### src/rtl/jtbubl_rom_slot.sv
// One-entry ROM cache slot: serves 32-bit words to a client and refills
// from SDRAM as two 16-bit beats on a miss.
module jtbubl_rom_slot #(
  parameter int unsigned AW     = 18,
  parameter logic [21:0] OFFSET = 22'h0
) (
  input  logic          rst,
  input  logic          clk,
  input  logic          downloading,
  input  logic          rom_cs,
  input  logic [AW-1:0] rom_addr,
  output logic [31:0]   rom_data,
  output logic          rom_ok,
  output logic          sdram_req,
  output logic [21:0]   sdram_addr,
  input  logic          sdram_gnt,
  input  logic          sdram_dst,
  input  logic [15:0]   sdram_data
);

  localparam int unsigned SDW = 22;

  typedef enum logic [1:0] {IDLE, REQ, BEAT0, BEAT1} state_t;

  state_t          state, state_nxt;
  logic [AW-1:0]   tag, tag_nxt;
  logic [AW-1:0]   fetch_addr, fetch_addr_nxt;
  logic            valid, valid_nxt;
  logic [31:0]     data, data_nxt;
  logic            req_nxt;
  logic [SDW-1:0]  saddr_nxt;
  logic            hit;

  // Cache lookup; rom_ok is deliberately combinational so hits cost no cycle
  assign hit      = valid && (rom_addr == tag);
  assign rom_ok   = rom_cs & hit & ~downloading;
  assign rom_data = data;

  // Next-state and next-register values
  always_comb begin
    state_nxt      = state;
    tag_nxt        = tag;
    fetch_addr_nxt = fetch_addr;
    valid_nxt      = valid;
    data_nxt       = data;
    req_nxt        = sdram_req;
    saddr_nxt      = sdram_addr;
    case (state)
      IDLE: begin
        if (rom_cs && !downloading && !hit) begin
          fetch_addr_nxt = rom_addr;
          saddr_nxt      = OFFSET + SDW'(rom_addr);
          valid_nxt      = 1'b0;
          req_nxt        = 1'b1;
          state_nxt      = REQ;
        end
      end
      REQ: begin
        if (sdram_gnt) begin
          req_nxt = 1'b0;
          if (sdram_dst) begin
            // First beat may arrive together with the grant
            data_nxt[15:0] = sdram_data;
            state_nxt      = BEAT1;
          end else begin
            state_nxt = BEAT0;
          end
        end
      end
      BEAT0: begin
        if (sdram_dst) begin
          data_nxt[15:0] = sdram_data;
          state_nxt      = BEAT1;
        end
      end
      BEAT1: begin
        if (sdram_dst) begin
          data_nxt[31:16] = sdram_data;
          tag_nxt         = fetch_addr;
          valid_nxt       = 1'b1;
          state_nxt       = IDLE;
        end
      end
      default: state_nxt = IDLE;
    endcase
    // A ROM download invalidates the slot and abandons any fetch in flight
    if (downloading) begin
      state_nxt = IDLE;
      valid_nxt = 1'b0;
      req_nxt   = 1'b0;
      data_nxt  = data;
      tag_nxt   = tag;
    end
  end

  // State and datapath registers
  always_ff @(posedge clk or posedge rst) begin
    if (rst) begin
      state      <= IDLE;
      tag        <= '0;
      fetch_addr <= '0;
      valid      <= 1'b0;
      data       <= '0;
      sdram_req  <= 1'b0;
      sdram_addr <= OFFSET;
    end else begin
      state      <= state_nxt;
      tag        <= tag_nxt;
      fetch_addr <= fetch_addr_nxt;
      valid      <= valid_nxt;
      data       <= data_nxt;
      sdram_req  <= req_nxt;
      sdram_addr <= saddr_nxt;
    end
  end

endmodule

### config.mk
export PLATFORM = asap7
export DESIGN_NAME = jtbubl_rom_slot
export DESIGN_NICKNAME = d
export VERILOG_FILES = /design/src/rtl/jtbubl_rom_slot.sv
export SDC_FILE = /design/constraint.sdc
export NUM_CORES = 1
export LEC_CHECK = 0
export BUFFER_PORTS_ARGS = -buffer_cell BUFx2_ASAP7_75t_R
export CAP_MARGIN = 40
export CORE_ASPECT_RATIO = 0.6
export CORE_MARGIN = 0.75
export CORE_UTILIZATION = 50
export CORNER = TC
export DETAILED_ROUTE_END_ITERATION = 6
export HOLD_SLACK_MARGIN = 5.0
export MAX_ROUTING_LAYER = M5
export PLACE_DENSITY = 0.75
export REMOVE_ABC_BUFFERS = 1
export SKIP_LAST_GASP = 1
export SYNTH_ARGS = -nofsm -noshare
export SYNTH_HDL_FRONTEND = slang
export SYNTH_SLANG_ARGS = --single-unit
### constraint.sdc
# times in ps, capacitances in fF
create_clock -name clk -period 480 [get_ports clk]
set_input_delay 24 -clock clk [delete_from_list [all_inputs] [get_ports clk]]
set_output_delay 24 -clock clk [all_outputs]
set_load 5 [all_outputs]
==> metrics.md, run 1 <==
| Metric | Value |
|---|---|
| Comb pwr share | 47.6% |
| DRT iter0 DRCs | 42 |
| M3 WL | 452 um |
| Measured slew at the worst slew-check pin | 233 ps |
| Adder-cell share of the synthesized area | 0% |
| Status | finished clean |
| Worst VDD drop | 2.59 mV |
| Syn Inst Count | 345 |
| Post-synthesis cell type count | 25 |
| Synthesis-to-finish area growth | 30.9% |
| PortBufs | 91 |
| P_int | 0.000562 W |
| First-pass GRT wire length | 1680 um |
| CTS H-tree depth | 3 |
| Net Sw Frac | 38.3% |
| Remaining Overflow, GRT | 0 |
| Via Count | 3783 |
| # nets final | 597 |
| Worst min-delay path class | in -> async |
| M2 WL | 420 um |
| CP endpoint kind | register |
| Final Non-Filler Cells | 618 |
| Sequential power share | 38.9% |
| Top achievable clock speed | 2.58 GHz |
| Leakage Power | 46.1 nW |
| Die X | 14.5 um |
| Maximum Capacitance Violations | 0 |
| Wire per inst | 1.67 um |
| DR WL M4 | 112 um |
| Startpoint Class | register |
| Post-Syn Area | 51.1 um^2 |
| First-pass iteration count of the detailed router | 3 |
| Clock transition at path regs | 24 ps |
| Post-synthesis compound-gate area fraction | 17.4% |
| Commonest non-fill, non-tap cell in the layout | BUFx2 |
| Syn Area/Cell | 0.148 um^2 |
| PwrDens | 13600 mW/mm^2 |
| Required @ worst endpoint | 536 ps |
| Clock buffer depth | 2 |
| Die Height | 9.33 um |
| Hold Vio Cnt, Final | 0 |
| Die area | 136 um^2 |
| Main synth FF type | DFFASRHQNx1 |
| Vias per cell | 6.12 |
| Main combinational cell family by area after synthesis | compound AO/OA/AOI/OAI gates |
| Simple-gate share of the synthesized area | 16.4% |
| Share of layout cells above drive strength 1 | 48.0% |
| ANT cells | 0 |
| # Post-CTS Setup Buffers | 0 |
| Via count of the first global-routing pass | 3618 |
| CTS tree | done |
| Post-synth ARST share | 100% |
| Total track usage | 12.6% |
| Cts bufs inserted | 9 |
| Final Cell Area | 66.8 um^2 |
| Crit Path Category | reg -> reg |
| Post-DP Area | 61.2 um^2 |
| Setup TNS | 0 ps |
| RD Place Congestion | 0.575 |
| Clk root buf | BUFx4 |
| Register area share after synthesis | 53.5% |
| CORE AREA | 98.4 um^2 |
| Antenna Nets Post-Route | 0 |
| Routed WL | 1030 um |
| Sw Pwr | 0.000349 W |
| Clk pwr share | 13.6% |
| Slew HR | 27.3% |
| Skew-Pair Late Insertion Delay | 63 ps |
| Core Rows | 28 |
| Highest-count cells in the layout ignoring fill and taps | 144 x BUFx2, 72 x DFFASRHQNx1, 72 x TIEHIx1 |
| Clock skew | 3.76 ps |
| Starting Density | 51.9% |
| #FFs+latches synth | 72 |
| Final period util | 80.6% |
| Final setup vio count | 0 |
| Post-detail-place hpwl | 724 um |
| Slew Limit Fails | 0 |
| Fin crit period | 387 ps |
| Worst EP arrival | 443 ps |
| Largest net degree at the start of global routing | 53 |
| Synth warn | 1 |
| Clk sink count | 72 |
| RSZ-0062 raised after global routing | no |
| DRC Markers | 0 |
| Cell count after placement | 549 |
| Xor and xnor area share after synthesis | 4.08% |
| Io pins | 96 |
| Critical Path Fanout Max | 18 |
synthesized netlist by cell type (2+ instances only):
cell type	count	area, um^2
BUFx2	17	1.24
XNOR2x2	13	2.08
OR4x1	3	0.306
NOR2x1	5	0.437
OR2x2	16	1.40
OAI22x1	4	0.583
DFFASRHQNx1	72	27.3
BUFx6f	2	0.292
OR3x1	25	2.19
INVx1	57	2.49
OA21x2	70	7.14
NAND2x1	38	3.32
OA211x2	2	0.233
AND3x1	2	0.175
OR5x1	2	0.233
AO21x1	7	0.612
AND2x2	2	0.175
final timing paths:
check / start / endpoint / slack (ps) / cells after the start
min: rst / rom_data[21] / 9 / 2
max in group asynchronous: rst / rom_data[23] / 355 / 3
min reg2reg: sdram_req / sdram_req / 59 / 1
max reg2reg: tag[15] / fetch_addr[17] / 93 / 7
max: tag[15] / fetch_addr[17] / 93 / 7
min in group clk: sdram_gnt / valid / 14 / 4
flip-flops by register name, indices dropped and copies added (netlist names):
signal	flops
state	2
tag	18
rom_data	32
fetch_addr	18
sdram_req	1
valid	1
final cells by class:
| cell class | instances | area [um^2] |
|---|---|---|
| clock buffer | 12 | 1.50 |
| clock inverter | 4 | 0.292 |
| fill | 538 | 31.6 |
| inverter | 57 | 2.51 |
| multi-input combinational | 192 | 19.3 |
| sequential | 72 | 27.3 |
| tap | 56 | 1.63 |
| tie | 76 | 3.32 |
| timing repair buffer | 149 | 10.9 |
timing repair:
item	in CTS	in global routing
hold buffers	48	5
gates resized for setup	0	0
hold endpoints to repair	47	5
power groups by stage:
stage	Clock (W)	Sequential (W)	Combinational (W)
3_5_place_dp	0	0.000359	0.000426
4_1_cts	0.000125	0.000354	0.000434
5_1_grt	0.000131	0.000359	0.000452
6_report	0.000124	0.000354	0.000433
3_3_place_gp	0	0.000358	0.000424
2_1_floorplan	0	0.000354	0.000326
worst max-delay path, stage by stage (launching register included):
cell	delay [ps]
DFFASRHQNx1	72
AO222x2	49
OR3x1	29
OR5x1	43
NOR2x1	32
BUFx3	41
NOR2x1	65
OA21x2	46
through the flow:
step	utilization, %	hold slack, ps	worst slack, ps	power, W
floorplan	-	18.6	113	0.000680
global placement	62.2	50.1	106	0.000781
detailed placement	62.2	50.7	102	0.000785
CTS	67.6	5.02	96.5	0.000914
global route	67.9	10.2	80.5	0.000942
finish	67.9	9.30	93.0	0.000911
logic make-up after synthesis:
group,after synthesis
AND/OR/NAND/NOR,94
AO/OA/AOI/OAI,85
buffers and inverters,79
flip-flops,72
XOR/XNOR,13
other,2
routing by layer:
layer	up-vias	part of all wire, %	global-route usage, %
M7	-	0	-
M6	0	0	-
M2	2011	41	23.5
M3	268	44	17.3
M1	1439	-	-
M4	65	11	4.02
M5	0	4.3	3.21
(Power assumes the default switching activity.)
==> inputs of run 2 (changes only) <==
--- a/config.mk
+++ b/config.mk
@@ -5,6 +5,7 @@
 export SDC_FILE = /design/constraint.sdc
 export NUM_CORES = 1
 export LEC_CHECK = 0
+export ABC_AREA = 1
 export BUFFER_PORTS_ARGS = -buffer_cell BUFx2_ASAP7_75t_R
 export CAP_MARGIN = 40
 export CORE_ASPECT_RATIO = 0.6
@@ -14,7 +15,7 @@
 export DETAILED_ROUTE_END_ITERATION = 6
 export HOLD_SLACK_MARGIN = 5.0
 export MAX_ROUTING_LAYER = M5
-export PLACE_DENSITY = 0.75
+export PLACE_DENSITY = 0.74
 export REMOVE_ABC_BUFFERS = 1
 export SKIP_LAST_GASP = 1
 export SYNTH_ARGS = -nofsm -noshare
==> constraint.sdc (replaced) <==
# times in ps, capacitances in fF
create_clock -name clk -period 370 [get_ports clk]
set_input_delay 18.5 -clock clk [delete_from_list [all_inputs] [get_ports clk]]
set_output_delay 18.5 -clock clk [all_outputs]
set_load 5 [all_outputs]
==> metrics.md, run 2 <==
| Metric | Value |
|---|---|
| Commonest non-fill, non-tap cell in the layout | BUFx2 |
| Clk pwr share | 10.5% |
| Startpoint Class | register |
| Clock transition at path regs | 25 ps |
| # nets final | 691 |
| Sw Pwr | 0.000584 W |
| Slowest cell on crit path | DFFASRHQNx1 |
| Critical-path cell list | NOR2x1 -> INVx1 -> OA21x2 -> AND5x1 -> AND2x2 -> AND3x1 -> BUFx2 |
| Count leader, synth | DFFASRHQNx1 |
| Crit Path Category | reg -> out |
| ANT cells | 0 |
| PortBufs | 91 |
| Vias per cell | 6.03 |
| Status | finished clean |
| Die Height | 9.70 um |
| First-pass GRT wire length | 1880 um |
| RSZ-0062 raised after global routing | no |
| Routed WL | 1130 um |
| Final setup vio count | 0 |
| CTS H-tree depth | 3 |
| Required @ worst endpoint | 352 ps |
| Measured slew at the worst slew-check pin | 178 ps |
| Final Non-Filler Cells | 716 |
| Syn Area/Cell | 0.137 um^2 |
| Remaining Overflow, GRT | 0 |
| Post-synth ARST share | 100% |
| Start of the worst register-to-register path | tag[0] |
| Clk root buf | BUFx4 |
| Maximum Capacitance Violations | 0 |
| Skew-Pair Late Insertion Delay | 66 ps |
| Post-synthesis cell type count | 27 |
| Comb pwr share | 51.6% |
| Synth area leader | DFFASRHQNx1 |
| Via Count | 4321 |
| Worst VDD drop | 4.07 mV |
| M3 WL | 509 um |
| Tot Pwr | 0.00136 W |
| Core Rows | 30 |
| Worst min-delay path class | in -> reg |
| Io pins | 96 |
| Largest net degree at the start of global routing | 70 |
| CP endpoint kind | primary output |
| Die X | 15.2 um |
| Sequential power share | 37.8% |
| Clock skew | 5.63 ps |
| Commonest cells post-synth | 72 x DFFASRHQNx1, 70 x INVx1, 61 x NOR2x1, 52 x NAND2x1, 40 x OA21x2 |
| CTS resizes | 0 |
| Worst Path Buf+Inv | 2 |
| M2 WL | 470 um |
| Register area share after synthesis | 48.7% |
| Clk sink count | 72 |
| Top delay family on crit path | simple AND/OR/NAND/NOR gates |
| Worst setup path start | tag[0] |
| Syn Inst Count | 408 |
| Slew Limit Fails | 0 |
| Share of layout cells above drive strength 1 | 39.2% |
| Yosys top cell area share | 48.7% |
| DRT iter0 DRCs | 85 |
| Cell count after placement | 620 |
| Highest-count cells in the layout ignoring fill and taps | 172 x BUFx2, 72 x DFFASRHQNx1, 72 x TIEHIx1 |
| P_int | 0.000776 W |
| Critical Path Fanout Max | 4 |
| Worst EP arrival | 320 ps |
| Synth area leaders | DFFASRHQNx1 49%, NOR2x1 9.5%, NAND2x1 8.1% |
| CORE AREA | 111 um^2 |
| Min Hold Slack | 7.74 ps |
| Crit-path max cell delay | 78 ps |
| RD Place Congestion | 0.629 |
| Final period util | 91.4% |
| Starting Density | 50.7% |
| Top achievable clock speed | 2.96 GHz |
| Fin crit period | 338 ps |
| First-pass iteration count of the detailed router | 4 |
| Max FFs per register | 32 |
| Cts bufs inserted | 9 |
| Post-Syn Area | 56.1 um^2 |
| Hold Vio Cnt, Final | 0 |
| Synthesis-to-finish area growth | 32.1% |
| Net Sw Frac | 42.9% |
| Leakage Power | 48.1 nW |
| Core Util, Final | 67.0% |
| Via count of the first global-routing pass | 4190 |
| Main synth FF type | DFFASRHQNx1 |
| Antenna Nets Post-Route | 0 |
| Synth warn | 1 |
| Hold wc startpoint | sdram_data[15] |
| CTS tree | done |
| DR WL M4 | 105 um |
| # Post-CTS Setup Buffers | 0 |
| Die area | 147 um^2 |
| Total track usage | 12.8% |
| PwrDens | 18400 mW/mm^2 |
| Slew HR | 44.4% |
| #FFs+latches synth | 72 |
| Wire per inst | 1.58 um |
| Clock buffer depth | 2 |
| DRC Markers | 0 |
| Post-detail-place hpwl | 803 um |
-- run 2: cell count changes after synthesis, moves of 5 or more --
| cell | change |
|---|---|
| AND2x2 | +8 |
| AND3x1 | +5 |
| AO21x1 | +29 |
| INVx1 | +13 |
| NAND2x1 | +14 |
| NOR2x1 | +56 |
| OA21x2 | -30 |
| OAI21x1 | +5 |
| OR2x2 | -15 |
| OR3x1 | -23 |
| XNOR2x2 | -12 |
| XOR2x2 | +9 |
-- run 2: worst paths after layout --
kind	slack (ps)	to	cells after the start
max in group asynchronous	260	tag[6]	4
max	32	rom_ok	7
min reg2reg	66	sdram_req	3
min in group asynchronous	9	rom_data[1]	3
max reg2reg	33	fetch_addr[12]	11
min	8	rom_data[31]	4
-- run 2: routing by layer --
layer	vias to the layer above	global-route usage [%]	share of wire, %
M7	-	-	0
M6	0	-	0
M5	0	3.38	4.2
M4	63	3.60	9.3
M3	264	17.8	45
M2	2325	23.9	42
M1	1669	-	-
-- run 2: kinds of logic after synthesis --
family | share of synthesized area, %
flip-flops | 48.7
other | 0.156
buffers and inverters | 8.29
AO/OA/AOI/OAI | 15.8
AND/OR/NAND/NOR | 24.3
XOR/XNOR | 2.86
-- run 2: tightest hold or removal path: stages --
cell and delay [ps]:
BUFx2 15, BUFx2 17, BUFx2 18, AO21x1 21
-- run 2: power groups by stage --
stage	Combinational (W)	Clock [W]	Sequential, W
6_report	0.000702	0.000143	0.000515
2_1_floorplan	0.000545	0	0.000509
3_3_place_gp	0.000679	0	0.000519
4_1_cts	0.000702	0.000146	0.000514
5_1_grt	0.000736	0.000152	0.000523
3_5_place_dp	0.000685	0	0.000521
-- run 2: layout make-up --
class,count,area [um^2]
Fill cell,612,36.6
Clock buffer,10,0.991
Multi-Input combinational cell,246,24.0
Timing Repair Buffer,176,13.1
Tie cell,76,3.32
Inverter,70,3.08
Clock inverter,6,0.539
Sequential cell,72,27.3
Tap cell,60,1.75
-- run 2: stage by stage --
| stage | setup WS (ps) | cell area (um^2) | TNS [ps] |
|---|---|---|---|
| floorplan | -54.4 | 57.7 | -1706 |
| global placement | 45.6 | 66.7 | 0 |
| detailed placement | 38.1 | 66.7 | 0 |
| CTS | 30.4 | 73.6 | 0 |
| global route | 18.8 | 74.1 | 0 |
| finish | 31.9 | 74.1 | 0 |
-- run 2: timing repair --
| item | CTS | global route |
|---|---|---|
| hold buffers | 73 | 7 |
| endpoints found under the hold margin | 90 | 9 |
| endpoints found under the setup margin | 0 | 0 |
==> inputs of run 3 (changes only) <==
--- a/config.mk
+++ b/config.mk
@@ -8,14 +8,16 @@
 export ABC_AREA = 1
 export BUFFER_PORTS_ARGS = -buffer_cell BUFx2_ASAP7_75t_R
 export CAP_MARGIN = 40
+export CELL_PAD_IN_SITES_DETAIL_PLACEMENT = 1
+export CELL_PAD_IN_SITES_GLOBAL_PLACEMENT = 1
 export CORE_ASPECT_RATIO = 0.6
 export CORE_MARGIN = 0.75
-export CORE_UTILIZATION = 50
+export CORE_UTILIZATION = 44
 export CORNER = TC
 export DETAILED_ROUTE_END_ITERATION = 6
 export HOLD_SLACK_MARGIN = 5.0
 export MAX_ROUTING_LAYER = M5
-export PLACE_DENSITY = 0.74
+export PLACE_DENSITY = 0.81
 export REMOVE_ABC_BUFFERS = 1
 export SKIP_LAST_GASP = 1
 export SYNTH_ARGS = -nofsm -noshare
==> metrics.md, run 3 (synthesized netlist as in run 2, its figures left out) <==
| Metric | Value |
|---|---|
| Status | finished clean |
| CORE AREA | 126 um^2 |
| Routed WL | 1270 um |
| Top achievable clock speed | 2.94 GHz |
| First-pass iteration count of the detailed router | 2 |
| Starting Density | 44.7% |
| M2 WL | 541 um |
| Worst EP arrival | 321 ps |
| Required @ worst endpoint | 352 ps |
| CTS H-tree depth | 3 |
| PortBufs | 91 |
| Via count of the first global-routing pass | 4303 |
| Setup TNS | 0 ps |
| M3 WL | 586 um |
| Register area | 27.3 um^2 |
| Die Height | 10.2 um |
| Final period util | 91.8% |
| Die X | 16.1 um |
| Worst VDD drop | 3.98 mV |
| Largest net degree at the start of global routing | 70 |
| CP endpoint kind | primary output |
| Clock transition at path regs | 23 ps |
| Clock buffer depth | 2 |
| CTS tree | done |
| Final setup vio count | 0 |
| Die area | 165 um^2 |
| Tot Pwr | 0.00137 W |
| RSZ-0062 raised after global routing | no |
| Fin crit period | 340 ps |
| Remaining Overflow, GRT | 0 |
| DRT iter0 DRCs | 79 |
| Skew-Pair Late Insertion Delay | 64 ps |
| # nets final | 684 |
| Cts bufs inserted | 9 |
| Measured slew at the worst slew-check pin | 181 ps |
| Slew Limit Fails | 0 |
| RD Place Congestion | 0.591 |
| Filler instances | 1006 |
| Antenna Nets Post-Route | 0 |
| Startpoint Class | register |
| Post-detail-place hpwl | 881 um |
| Wire per inst | 1.78 um |
| Maximum Capacitance Violations | 0 |
| Io pins | 96 |
| Total track usage | 12.9% |
| DR WL M4 | 106 um |
| Clk sink count | 72 |
| Final Cell Area | 73.7 um^2 |
| Max FFs per register | 32 |
| Crit Path Category | reg -> out |
| Vias per cell | 6.08 |
| ANT cells | 0 |
| PwrDens | 18600 mW/mm^2 |
| Area occupied by multi-input gates | 24.0 um^2 |
| Worst min-delay path class | in -> async |
| Final Non-Filler Cells | 712 |
| Leakage Power | 47.7 nW |
| Hold Vio Cnt, Final | 0 |
| Core Rows | 32 |
| Commonest non-fill, non-tap cell in the layout | BUFx2 |
| DRC Markers | 0 |
| First-pass GRT wire length | 2060 um |
| Clock skew | 4.99 ps |
| Via Count | 4329 |
| Post-DP Area | 66.8 um^2 |
| Cell count after placement | 624 |
| Highest-count cells in the layout ignoring fill and taps | 165 x BUFx2, 72 x DFFASRHQNx1, 72 x TIEHIx1 |
| Slew HR | 43.3% |
| Share of layout cells above drive strength 1 | 38.4% |
| Synthesis-to-finish area growth | 31.5% |
| Clk root buf | BUFx4 |
| Critical Path Fanout Max | 4 |
| # Post-CTS Setup Buffers | 0 |
run 3: cell types whose count changed in the layout (fill, tap and decap cells not counted), sizes merged:
cell / change
BUF: -6
INV: -2
run 3: cell type report:
type / instances / area share [%]
clock buffer: 11 / 1.62
clock inverter: 4 / 0.475
tap: 64 / 2.53
timing repair buffer: 169 / 17.0
tie: 76 / 4.51
sequential: 72 / 37.0
inverter: 70 / 4.17
multi-input combinational: 246 / 32.6
run 3: worst paths after layout:
check                         startpoint             to  slack [ps]  cells past startpoint
min in group clk           sdram_data[3]   rom_data[19]           8                      4
max in group asynchronous            rst       state[0]         245                      4
min                                  rst  fetch_addr[5]           5                      3
max reg2reg                       tag[0]  fetch_addr[9]          35                     11
min reg2reg                    sdram_req      sdram_req          66                      3
max                               tag[0]         rom_ok          30                      7
run 3: through the flow:
step	utilization [%]	hold WS [ps]	setup WS [ps]
6_report	58.7	5.35	30.3
4_1_cts	58.7	6.66	29.6
3_5_place_dp	53.3	45.1	48.6
5_1_grt	58.7	5.68	20.7
2_1_floorplan	-	26.4	-54.4
3_3_place_gp	53.3	44.6	53.8
run 3: timing repair:
action / CTS / global route
hold buffers: 72 / 1
resized for setup: 0 / 0
endpoints found under the hold margin: 88 / 1
run 3: power by group:
part | internal (W) | switching (W) | leakage, nW
logic | 0.000314 | 0.000390 | 32.6
registers | 0.000406 | 0.000109 | 13.2
clock network | 0.0000633 | 0.0000852 | 1.86
total | 0.000783 | 0.000585 | 47.7
run 3: worst max-delay path, cell delays in order, from the launching register on:
cell and delay (ps):
DFFASRHQNx1 78, NOR2x1 31, INVx1 16, OA21x2 23
AND5x1 36, AND2x2 22, AND3x1 24, BUFx2 28
run 3: metal layers:
layer / track usage (%) / part of all wire [%]
M4: 3.70 / 8.3
M2: 23.2 / 43
M5: 2.38 / 2.8
M7: - / 0
M3: 19.0 / 46
M6: - / 0
